File: src/rtl/axi_slave_wr_arbiter.sv
// Write-path arbiter for one NoC slave port: QoS-aware round-robin grant of AW,
// held through the whole W burst; emits only handshake steering and a mux select.
module axi_slave_wr_arbiter #(
    parameter int NUM_M      = 4,
    parameter int QOS_W      = 4,
    parameter int LEN_W      = 4,
    parameter int ENABLE_QOS = 1
) (
    input  logic                       ACLK,
    input  logic                       ARESET,
    input  logic [NUM_M-1:0]           m_awvalid,
    output logic [NUM_M-1:0]           m_awready,
    input  logic [NUM_M*QOS_W-1:0]     m_awqos,
    input  logic [NUM_M*LEN_W-1:0]     m_awlen,
    input  logic [NUM_M-1:0]           m_wvalid,
    input  logic [NUM_M-1:0]           m_wlast,
    output logic [NUM_M-1:0]           m_wready,
    output logic                       s_awvalid,
    input  logic                       s_awready,
    output logic                       s_wvalid,
    input  logic                       s_wready,
    output logic                       s_wlast,
    output logic [$clog2(NUM_M)-1:0]   gnt_idx,
    output logic                       busy,
    output logic                       err_wlast
);

    localparam int IDX_W = $clog2(NUM_M);

    typedef enum logic [1:0] {
        ST_IDLE,
        ST_AW,
        ST_W
    } state_t;

    state_t             state_q;
    state_t             state_d;
    logic [IDX_W-1:0]   rr_ptr;
    logic [LEN_W:0]     beat_cnt;
    logic [IDX_W-1:0]   winner;
    logic [QOS_W-1:0]   max_qos;
    logic [NUM_M-1:0]   cand;
    logic [LEN_W-1:0]   gnt_len;
    logic               aw_hs;
    logic               w_hs;
    logic               last_beat;
    logic               w_end;

    // Candidate set and rotating search starting at rr_ptr.
    always_comb begin
        logic [IDX_W:0] pos;
        logic           found;
        max_qos = '0;
        for (int i = 0; i < NUM_M; i++) begin
            if (m_awvalid[i] && m_awqos[i*QOS_W +: QOS_W] > max_qos)
                max_qos = m_awqos[i*QOS_W +: QOS_W];
        end
        for (int i = 0; i < NUM_M; i++) begin
            cand[i] = m_awvalid[i] &&
                      (ENABLE_QOS == 0 || m_awqos[i*QOS_W +: QOS_W] == max_qos);
        end
        winner = '0;
        found  = 1'b0;
        for (int k = 0; k < NUM_M; k++) begin
            pos = {1'b0, rr_ptr} + (IDX_W+1)'(k);
            if (pos >= (IDX_W+1)'(NUM_M))
                pos = pos - (IDX_W+1)'(NUM_M);
            if (!found && cand[pos[IDX_W-1:0]]) begin
                winner = pos[IDX_W-1:0];
                found  = 1'b1;
            end
        end
    end

    always_comb begin
        gnt_len = '0;
        for (int i = 0; i < NUM_M; i++) begin
            if (gnt_idx == IDX_W'(i))
                gnt_len = m_awlen[i*LEN_W +: LEN_W];
        end
    end

    assign aw_hs     = (state_q == ST_AW) && m_awvalid[gnt_idx] && s_awready;
    assign w_hs      = (state_q == ST_W)  && m_wvalid[gnt_idx]  && s_wready;
    assign last_beat = (beat_cnt == (LEN_W+1)'(1));
    // A burst closes on whichever comes first: the counted last beat or the master's WLAST.
    assign w_end     = w_hs && (last_beat || m_wlast[gnt_idx]);
    assign busy      = (state_q != ST_IDLE);

    always_comb begin
        // NOTE: every output of this block gets a default first so no path leaves it unassigned (no latch).
        state_d   = state_q;
        m_awready = '0;
        m_wready  = '0;
        s_awvalid = 1'b0;
        s_wvalid  = 1'b0;
        s_wlast   = 1'b0;
        case (state_q)
            ST_IDLE: begin
                if (|m_awvalid)
                    state_d = ST_AW;
            end
            ST_AW: begin
                s_awvalid          = m_awvalid[gnt_idx];
                m_awready[gnt_idx] = s_awready;
                if (aw_hs)
                    state_d = ST_W;
            end
            ST_W: begin
                s_wvalid          = m_wvalid[gnt_idx];
                m_wready[gnt_idx] = s_wready;
                s_wlast           = last_beat;
                if (w_end)
                    state_d = ST_IDLE;
            end
            default: state_d = ST_IDLE;
        endcase
    end

    // NOTE: state is updated with non-blocking assignments so every register samples pre-edge values.
    always_ff @(posedge ACLK) begin
        if (ARESET) begin
            state_q   <= ST_IDLE;
            rr_ptr    <= '0;
            gnt_idx   <= '0;
            beat_cnt  <= '0;
            err_wlast <= 1'b0;
        end else begin
            state_q   <= state_d;
            err_wlast <= 1'b0;
            if (state_q == ST_IDLE && |m_awvalid)
                gnt_idx <= winner;
            if (aw_hs) begin
                beat_cnt <= {1'b0, gnt_len} + (LEN_W+1)'(1);
                rr_ptr   <= (gnt_idx == IDX_W'(NUM_M-1)) ? '0 : gnt_idx + 1'b1;
            end
            if (w_hs)
                beat_cnt <= beat_cnt - 1'b1;
            if (w_end)
                err_wlast <= (m_wlast[gnt_idx] != last_beat);
        end
    end

endmodule

File: config.mk
export PLATFORM = asap7
export DESIGN_NAME = axi_slave_wr_arbiter
export DESIGN_NICKNAME = d
export VERILOG_FILES = /design/src/rtl/axi_slave_wr_arbiter.sv
export SDC_FILE = /design/constraint.sdc
export NUM_CORES = 1
export LEC_CHECK = 0
export ABC_CLOCK_PERIOD_IN_PS = 560
export BUFFER_PORTS_ARGS = -buffer_cell BUFx4_ASAP7_75t_R
export CAP_MARGIN = 0
export CORE_UTILIZATION = 49
export CORNER = BC
export CTS_BUF_LIST = BUFx2_ASAP7_75t_R
export CTS_CLUSTER_DIAMETER = 5
export DETAILED_ROUTE_END_ITERATION = 10
export PLACE_DENSITY = 0.72
export SYNTH_ARGS = -nofsm -noshare
export SYNTH_HDL_FRONTEND = slang
export SYNTH_SLANG_ARGS = --single-unit
File: constraint.sdc
# times in ps, capacitances in fF
create_clock -name ACLK -period 560 [get_ports ACLK]
set_input_delay 112 -clock ACLK [delete_from_list [all_inputs] [get_ports ACLK]]
set_output_delay 112 -clock ACLK [all_outputs]
set_load 2 [all_outputs]
==> qor.yml, run 1 <==
htree_levels: 1
worstPathRequired_ps: 586
ant_nets: 0
boundaryPins: 63
maxSlewHeadroom_pct: 69.96
fin_tns_setup_ps: 0
cts_made_buffers: 3
clock_sinks: 12
die_area_um2: 111.6
finalCritPeriodShare_pct: 91.87
status: "finished, final reports clean"
yosysSeqAreaShare_pct: 9.736
worstMarginPinSlew_ps: 96.14
synth_fp_nets: 392
ys_warn_count: 1
crit_path_top_delay_cell: "NAND3x1"
first_pass_iters: 4
postCtsSetupBuffers: 0
cp_cell_sequence: "BUFx4 -> INVx1 -> AO22x2 -> AOI22x1 -> OAI21x1 -> AND4x1 -> OA31x2 -> NOR2x1 -> OA21x2 -> OA211x2 -> NAND3x1 -> BUFx3 -> AOI22x1 -> OA211x2 -> AND3x2 -> OA211x2 -> AO21x1 -> AO21x2"
grt_first_pass_wirelength_um: 1412
synth_top_area_share_pct: 9.736
syn_area_per_cell_um2: 0.1045
core_um2: 71.41
endpoint_kind: "flip-flop"
insertion_delay_ps: 30
diodes: 0
cpMostUsedCell: "OA211x2"
cts_tree: "built"
crit_family: "compound AO/OA/AOI/OAI gates"
io_buffers: 62
drc: 0
criticalPathCategory: "input pin to flip-flop"
slowest_delay_ps: 47
dp_hpwl_um: 720.8
syn_to_final_growth_pct: 19.55
gp_congestion: 0.5651
holdWs_ps: 49.29
start_kind: "input pin"
min_period_ps: 514.5
ctsHoldBuffers: 0
fin_util_pct: 60.17
post_drt_wl_per_cell_um: 1.910
viasPerCell: 7.215
drv_cap: 0
vias: 3283
fin_area_um2: 42.97
arrival_ps: 541
synthTopCellsByArea: "DFFHQNx1 (9.7%), NAND2x1 (8.3%), OA211x2 (7.5%)"
synth_cell_types: 39
grt_max_degree: 29
finalHoldViolations: 0
post_dp_cell_area_um2: 42.75
hold_path_class: "flip-flop to flip-flop"
clock.fmax_mhz: 1944
cts-root-buf: "BUFx2"
start_util_pct: 50.33
fin_skew_ps: 2.633
p_per_area_nw_per_um2: 5137
synthCells: 344
leakage_nw: 28.93
drive_gt1_share_pct: 45.55
ys_ff_latch: 12
die_w_um: 10.56
overflow: 0
cp_max_fo: 17
die_h_um: 10.56
vdd_drop_max_v: 0.001183
slew_viol_final: 0
path_buf_inv: 3
first_global_vias: 3053
std_cell_rows: 31
syn-cell-area_um2: 35.94
cts-resized-gates: 0
first_iter_violations: 96
drt_wl_total_um: 869
path_clk_slew_ps: 17
rsz0062_at_grt: "no"
grt.total_usage_pct: 9.531
setup_viol: 0
cts_buffer_depth: 2
yosys.area.top_type: "DFFHQNx1"
finalNetCount: 443
-- layout by cell type, fill, tap and decap left out, types with 2 or more instances in the layout --
cell type and instances:
AOI211x1 2, OAI21x1 9, AO21x1 23, NAND3x1 3, DFFHQNx1 12, NOR2x1 10, OA21x2 18, XNOR2x2 5
AO22x1 6, BUFx4 62, NAND2x1 34, AND2x2 28, INVx1 40, OR4x1 4, AO221x1 3, AO211x2 5
OR2x2 20, AOI21x1 5, AO22x2 2, OR3x1 15, BUFx2 3, AND4x1 10, MAJx2 2, AND3x1 23
NOR3x1 2, BUFx3 2, OA211x2 23, AOI22x1 11
-- path summary, 6_finish.rpt --
| kind | startpoint | endpoint | slack, ps | depth (start not counted) |
|---|---|---|---|---|
| max | m_awqos[5] | gnt_idx[1]$_SDFFE_PP0P_ | 46 | 18 |
| max reg2reg | gnt_idx[0]$_SDFFE_PP0P_ | beat_cnt[3]$_SDFFE_PP0P_ | 265 | 10 |
| min reg2reg | beat_cnt[2]$_SDFFE_PP0P_ | beat_cnt[2]$_SDFFE_PP0P_ | 49 | 1 |
| min | beat_cnt[2]$_SDFFE_PP0P_ | beat_cnt[2]$_SDFFE_PP0P_ | 49 | 1 |
-- logic make-up (layout without fill, tap and decap cells) --
logic type | after synthesis | count (layout) | share of synthesized area [%]
AOI/OAI and AO/OA | 111 | 111 | 37.65
xor gates and xnor gates | 6 | 6 | 2.677
adders and majority gates | 2 | 2 | 0.7302
buffers and inverters | 59 | 108 | 9.290
DFF | 12 | 12 | 9.736
and+or+nand+nor | 154 | 154 | 39.92
-- through the flow --
stage / instances / worst slack, ps / power (mW)
finish: 455 / 45.52 / 0.2207
global route: 455 / 36.89 / 0.2281
CTS: 455 / 52.78 / 0.2204
detailed placement: 452 / 18.75 / 0.2038
global placement: 452 / 23.25 / 0.2034
floorplan: 344 / 74.04 / 0.1766
-- power breakdown --
| group | internal, mW | leakage (nW) | switching (mW) |
|---|---|---|---|
| Combinational | 0.0813 | 26.8 | 0.0768 |
| Clock | 0.00726 | 0.130 | 0.0103 |
| Sequential | 0.0385 | 1.96 | 0.00643 |
| Total | 0.127 | 28.9 | 0.0936 |
-- synthesized netlist by cell type, drive strengths merged --
| master | instances |
|---|---|
| AND2 | 28 |
| AND3 | 24 |
| AND4 | 11 |
| AND5 | 2 |
| AO21 | 24 |
| AO211 | 5 |
| AO22 | 8 |
| AO221 | 3 |
| AO31 | 1 |
| AOI21 | 5 |
| AOI211 | 2 |
| AOI22 | 11 |
| BUF | 18 |
| DFFHQN | 12 |
| INV | 41 |
| MAJ | 2 |
| NAND2 | 34 |
| NAND3 | 3 |
| NOR2 | 10 |
| NOR3 | 2 |
| OA21 | 18 |
| OA211 | 23 |
| OA222 | 1 |
| OA31 | 1 |
| OAI21 | 9 |
| OR2 | 20 |
| OR3 | 15 |
| OR4 | 4 |
| OR5 | 1 |
| XNOR2 | 5 |
| XOR2 | 1 |
-- final cells by class --
| cell class | instances | area, um^2 |
|---|---|---|
| Clock buffer | 3 | 0.2187 |
| Inverter | 41 | 1.837 |
| Fill cell | 409 | 28.45 |
| Timing Repair Buffer | 64 | 6.503 |
| Tap cell | 62 | 1.808 |
| Multi-Input combinational cell | 273 | 29.10 |
| Sequential cell | 12 | 3.499 |
-- metal layers --
metal  GRT usage [%]  wire [um]  up-vias
M1                 -          -     1327
M2             21.01        323     1720
M3             20.52        436      191
M4             1.899         70       45
M5             2.242         40        0
M6                 0          0        0
M7                 0          0        -
-- flip-flops by register name, indices dropped and copies added, names as in the netlist --
register   cells
beat_cnt       5
gnt_idx        2
rr_ptr         2
state_q        2
err_wlast      1
No activity file was read; power rests on OpenSTA's default activity.
==> run 2, diff against run 1 <==
Settings changed: REMOVE_ABC_BUFFERS set to 1.
==> run 2 against run 1 <==
Via count is 0.70% higher. Global-route usage fell by 0.32 points. First-iteration DRC count down 11%.
==> qor.yml, run 2 (synthesis gave the netlist of run 1 again) <==
dp_cells: 452  # unchanged
worstMarginPinSlew_ps: 85.50  # -10.64 ps
ctsHoldBuffers: 0  # unchanged
finalNetCount: 443  # unchanged
reg2reg_to: "beat_cnt[3]$_SDFFE_PP0P_"
criticalPathCategory: "input pin to flip-flop"
vias: 3306  # +0.70%
crit_path_start: "m_awqos[5]"
first_pass_iters: 4  # unchanged
clock_sinks: 12  # unchanged
status: "finished, final reports clean"
io_buffers: 62  # unchanged
crit_path_top_delay_cell: "OA21x2"
timing.rr.start: "gnt_idx[0]$_SDFFE_PP0P_"
insertion_delay_ps: 32  # about the same
reg2regPathDepth: 10  # unchanged
fin_skew_ps: 2.243  # -0.3908 ps
fin_area_um2: 43.03  # +0.14%
clock.fmax_mhz: 1972  # +1.4%
grt_max_degree: 29  # unchanged
slew_viol_final: 0  # unchanged
first_global_vias: 3082  # +0.95%
gp_congestion: 0.5635  # -0.28%
cts_buffer_depth: 2  # unchanged
slowest_delay_ps: 42  # -5 ps
overflow: 0  # unchanged
drc: 0  # unchanged
layout_commonest_cell: "BUFx4"
rrSetupSlack_ps: 271  # +6 ps
syn_to_final_growth_pct: 19.72
hold_end: "beat_cnt[2]$_SDFFE_PP0P_"
diodes: 0  # unchanged
post_drt_wl_per_cell_um: 1.864  # -2.4%
hold_path_class: "flip-flop to flip-flop"
cp_cell_sequence: "BUFx4 -> INVx1 -> AO22x2 -> AOI22x1 -> OAI21x1 -> AND4x1 -> OA31x2 -> OR2x2 -> OAI21x1 -> AO221x1 -> OA21x2 -> OA211x2 -> OR5x1 -> OR2x2 -> AND2x2 -> AO221x1 -> AO21x2"
p_per_area_nw_per_um2: 5168  # +0.59%
worstPathRequired_ps: 589  # +3 ps
drv_cap: 0  # unchanged
cts-root-buf: "BUFx2"
regMostFlops: "beat_cnt"
grt_first_pass_wirelength_um: 1364  # -3.4%
start_kind: "input pin"
dp_slack_ps: 20.25  # +1.503 ps
die_h_um: 10.56  # unchanged
drt_wl_total_um: 850  # -2.2%
finalCritPeriodShare_pct: 90.57  # -1.3 points
post_dp_cell_area_um2: 42.75  # unchanged
rsz0062_at_grt: "no"
std_cell_rows: 31  # unchanged
cts_made_buffers: 3  # unchanged
grt.total_usage_pct: 9.210  # -0.32 points
htree_levels: 1  # unchanged
drive_gt1_share_pct: 45.69  # +0.14 points
cp_max_fo: 25  # +8
hp-start: "beat_cnt[2]$_SDFFE_PP0P_"
setup_ws_ps: 52.78  # +7.266 ps
path_clk_slew_ps: 19  # +2 ps
p_total_mw: 0.2224  # +0.73%
maxSlewHeadroom_pct: 73.28  # +3.3 points
vdd_drop_max_v: 0.001035  # -13%
boundaryPins: 63  # unchanged
dp_hpwl_um: 706.1  # -2.0%
cts_tree: "built"
arrival_ps: 537  # -4 ps
layout_common_cells: "BUFx4 (62), INVx1 (40), NAND2x1 (34), AND2x2 (28)"
first_iter_violations: 85  # -11%
fin_cells: 456  # +0.22%
endpoint_kind: "flip-flop"
die_area_um2: 111.6  # unchanged
start_util_pct: 50.33  # unchanged
die_w_um: 10.56  # unchanged
finalHoldViolations: 0  # unchanged
setup_viol: 0  # unchanged
fin_tns_setup_ps: 0  # unchanged
n_fill_cell: 414  # +1.2%
ant_nets: 0  # unchanged
viasPerCell: 7.250  # +0.48%
whs_path_depth: 1  # unchanged
core_um2: 71.41  # unchanged
cts-resized-gates: 0  # unchanged
postCtsSetupBuffers: 0  # unchanged
largest_register_ffs: 5  # unchanged
min_period_ps: 507.2  # -7.266 ps
leakage_nw: 28.96  # +0.11%
-- run 2: cell count changes in the layout (fill, tap and decap cells not counted), sizes merged --
cell	change
INV	+1
-- run 2: worst max-delay path by stage --
stage                         endpoint  slack, ps
3_3_place_gp   gnt_idx[0]$_SDFFE_PP0P_         28
3_5_place_dp   gnt_idx[0]$_SDFFE_PP0P_         20
6_report       gnt_idx[1]$_SDFFE_PP0P_         53
4_1_cts        gnt_idx[1]$_SDFFE_PP0P_         58
5_1_grt        gnt_idx[0]$_SDFFE_PP0P_         42
2_1_floorplan  gnt_idx[1]$_SDFFE_PP0P_         48
-- run 2: through the flow --
stage | hold slack (ps) | utilization (%)
global placement | 47.99 | 59.86
global route | 51.53 | 60.25
finish | 48.31 | 60.25
CTS | 48.53 | 60.25
detailed placement | 48.48 | 59.86
floorplan | 45.23 | -
-- run 2: area by class of cell --
class	instances	area, um^2	area share (%)
Timing Repair Buffer	64	6.503	15.11
Sequential cell	12	3.499	8.133
Inverter	41	1.837	4.270
Tap cell	62	1.808	4.202
Clock buffer	3	0.2187	0.5083
Multi-Input combinational cell	273	29.10	67.64
Clock inverter	1	0.05832	0.1355
-- run 2: where the power goes --
group | total (mW) | switching, mW | leakage [nW] | internal [mW]
Sequential | 0.0446 | 0.00614 | 1.96 | 0.0385
Combinational | 0.158 | 0.0765 | 26.8 | 0.0813
Clock | 0.0199 | 0.0121 | 0.163 | 0.00780
Total | 0.222 | 0.0948 | 29.0 | 0.128
-- run 2: routing by layer --
metal	vias up	wire length [um]	GRT usage, %
M6	0	0	0
M5	0	31	2.204
M4	43	78	2.373
M2	1733	302	19.02
M1	1328	-	-
M3	202	439	20.49
M7	-	0	0
-- run 2: worst max-delay path, delay by kind of cell --
| kind | cells | cell delay, ps |
|---|---|---|
| AOI/OAI and AO/OA | 10 | 264 |
| buffers and inverters | 2 | 33 |
| and+or+nand+nor | 5 | 120 |
==> run 3, diff against run 2 <==
Settings changed: CORE_MARGIN set to 2.
==> run 3 against run 2 <==
Combinational power is essentially flat. Die area grew 41%. Worst hold slack improved by 1.1 ps. Critical path type unchanged. Largest power group unchanged.
==> qor.yml, run 3 (synthesis gave the netlist of run 1 again) <==
vdd_drop_max_v: 0.001024  # -1.1%
post_dp_cell_area_um2: 42.81  # +0.14%
ctsHoldBuffers: 0  # unchanged
first_global_vias: 2925  # -5.1%
leakage_nw: 29.06  # +0.32%
endpoint_kind: "flip-flop"
drc: 0  # unchanged
slew_viol_final: 0  # unchanged
min_period_ps: 510.9  # +3.636 ps
start_util_pct: 50.65  # +0.32 points
worstPathRequired_ps: 587  # -2 ps
seqPwrFrac_pct: 20.3  # +0.2 points
post_drt_wl_per_cell_um: 2.035  # +9.2%
clock_sinks: 12  # unchanged
htree_levels: 1  # unchanged
postCtsSetupBuffers: 0  # unchanged
die_area_um2: 157.9  # +41%
grt_max_degree: 29  # unchanged
comb_power_share_pct: 71.8  # +0.8 points
criticalPathCategory: "input pin to flip-flop"
setup_viol: 0  # unchanged
cts-root-buf: "BUFx2"
cts_tree: "built"
clock.fmax_mhz: 1958  # -0.71%
grt_first_pass_wirelength_um: 1473  # +8.0%
die_h_um: 12.56  # +19%
path_clk_slew_ps: 16  # -2 ps
multi_input_area_um2: 29.10  # unchanged
m2_length_um: 342  # +13%
cts_buffer_depth: 2  # unchanged
maxSlewHeadroom_pct: 72.22  # -1.1 points
fin_area_um2: 43.03  # unchanged
p_per_area_nw_per_um2: 5135  # -0.63%
ant_nets: 0  # unchanged
p_int_mw: 0.1274  # about the same
drt_wl_total_um: 926  # +8.9%
start_kind: "input pin"
drive_gt1_share_pct: 45.55  # -0.14 points
fin_skew_ps: 2.091  # -0.1513 ps
arrival_ps: 538  # about the same
largest_register_ffs: 5  # unchanged
std_cell_rows: 31  # unchanged
first_pass_iters: 4  # unchanged
hold_path_class: "flip-flop to flip-flop"
vias: 3312  # +0.18%
layout_commonest_cell: "BUFx4"
core_um2: 70.96  # -0.63%
p_sw_mw: 0.09350  # -1.4%
insertion_delay_ps: 30  # about the same
diodes: 0  # unchanged
first_iter_violations: 101  # +19%
overflow: 0  # unchanged
p_total_mw: 0.2209  # -0.63%
worstMarginPinSlew_ps: 88.91  # +3.407 ps
grt.total_usage_pct: 6.793  # -2.4 points
finalNetCount: 443  # unchanged
switching_share_pct: 42.32  # -0.31 points
cts-resized-gates: 0  # unchanged
finalCritPeriodShare_pct: 91.22  # +0.65 points
m3WireLength_um: 467  # +6.4%
drv_cap: 0  # unchanged
viasPerCell: 7.279  # +0.40%
cp_max_fo: 25  # unchanged
finalHoldViolations: 0  # unchanged
cts_made_buffers: 3  # unchanged
dp_hpwl_um: 774  # +9.6%
regMostFlops: "beat_cnt"
layout_common_cells: "BUFx4 (62), INVx1 (40), NAND2x1 (34), AND2x2 (28)"
wl_m4_um: 84  # +7.7%
io_buffers: 62  # unchanged
die_w_um: 12.56  # +19%
status: "finished, final reports clean"
fin_tns_setup_ps: 0  # unchanged
gp_congestion: 0.5808  # +3.1%
boundaryPins: 63  # unchanged
highest_layer: "M5"
seqCellArea_um2: 3.499  # unchanged
rsz0062_at_grt: "no"
power.share.clock_pct: 8.0  # -1.0 points
syn_to_final_growth_pct: 19.72  # unchanged
n_fill_cell: 426  # +2.9%
run 3: cell type report:
class | instances | share of cell area, %
sequential | 12 | 8.133
inverter | 41 | 4.270
clock buffer | 3 | 0.5083
multi-input combinational | 273 | 67.64
timing repair buffer | 64 | 15.25
tap | 62 | 4.202
run 3: final timing paths:
kind         slack (ps)                        to                     start  cells past startpoint
max                  49   gnt_idx[1]$_SDFFE_PP0P_                m_awqos[5]                     17
min                  49  beat_cnt[2]$_SDFFE_PP0P_  beat_cnt[2]$_SDFFE_PP0P_                      1
max reg2reg         269  beat_cnt[3]$_SDFFE_PP0P_   gnt_idx[0]$_SDFFE_PP0P_                     10
min reg2reg          49  beat_cnt[2]$_SDFFE_PP0P_  beat_cnt[2]$_SDFFE_PP0P_                      1
run 3: critical path, stage by stage:
cell and delay [ps]:
BUFx4 20, INVx1 14, AO22x2 22, AOI22x1 15, OAI21x1 29, AND4x1 28
OA31x2 28, OR2x2 22, OAI21x1 20, AO221x1 31, OA21x2 42, OA211x2 43
OR5x1 32, OR2x2 20, AND3x1 15, AO221x1 21, AO21x2 16
run 3: per-stage QoR:
step	hold slack [ps]	utilization [%]	instances	setup slack, ps
after floorplan	45.23	-	326	48.27
after global placement	48.11	60.32	452	27.43
after detailed placement	48.67	60.32	452	21.15
after CTS	48.87	60.63	455	56.05
after global routing	50.63	60.63	455	42.25
final	49.38	60.63	455	49.15
run 3: power by group through the flow:
stage / Sequential [mW] / Clock, mW / Combinational (mW)
floorplan: 0.0474 / 0 / 0.121
global placement: 0.0459 / 0 / 0.158
detailed placement: 0.0459 / 0 / 0.158
CTS: 0.0448 / 0.0176 / 0.158
global route: 0.0451 / 0.0188 / 0.165
finish: 0.0448 / 0.0176 / 0.159
run 3: layer usage:
| metal | track usage (%) | up-vias |
|---|---|---|
| M1 | - | 1327 |
| M3 | 14.61 | 222 |
| M7 | 0 | - |
| M4 | 1.692 | 43 |
| M6 | 0 | 0 |
| M2 | 14.83 | 1720 |
| M5 | 1.357 | 0 |
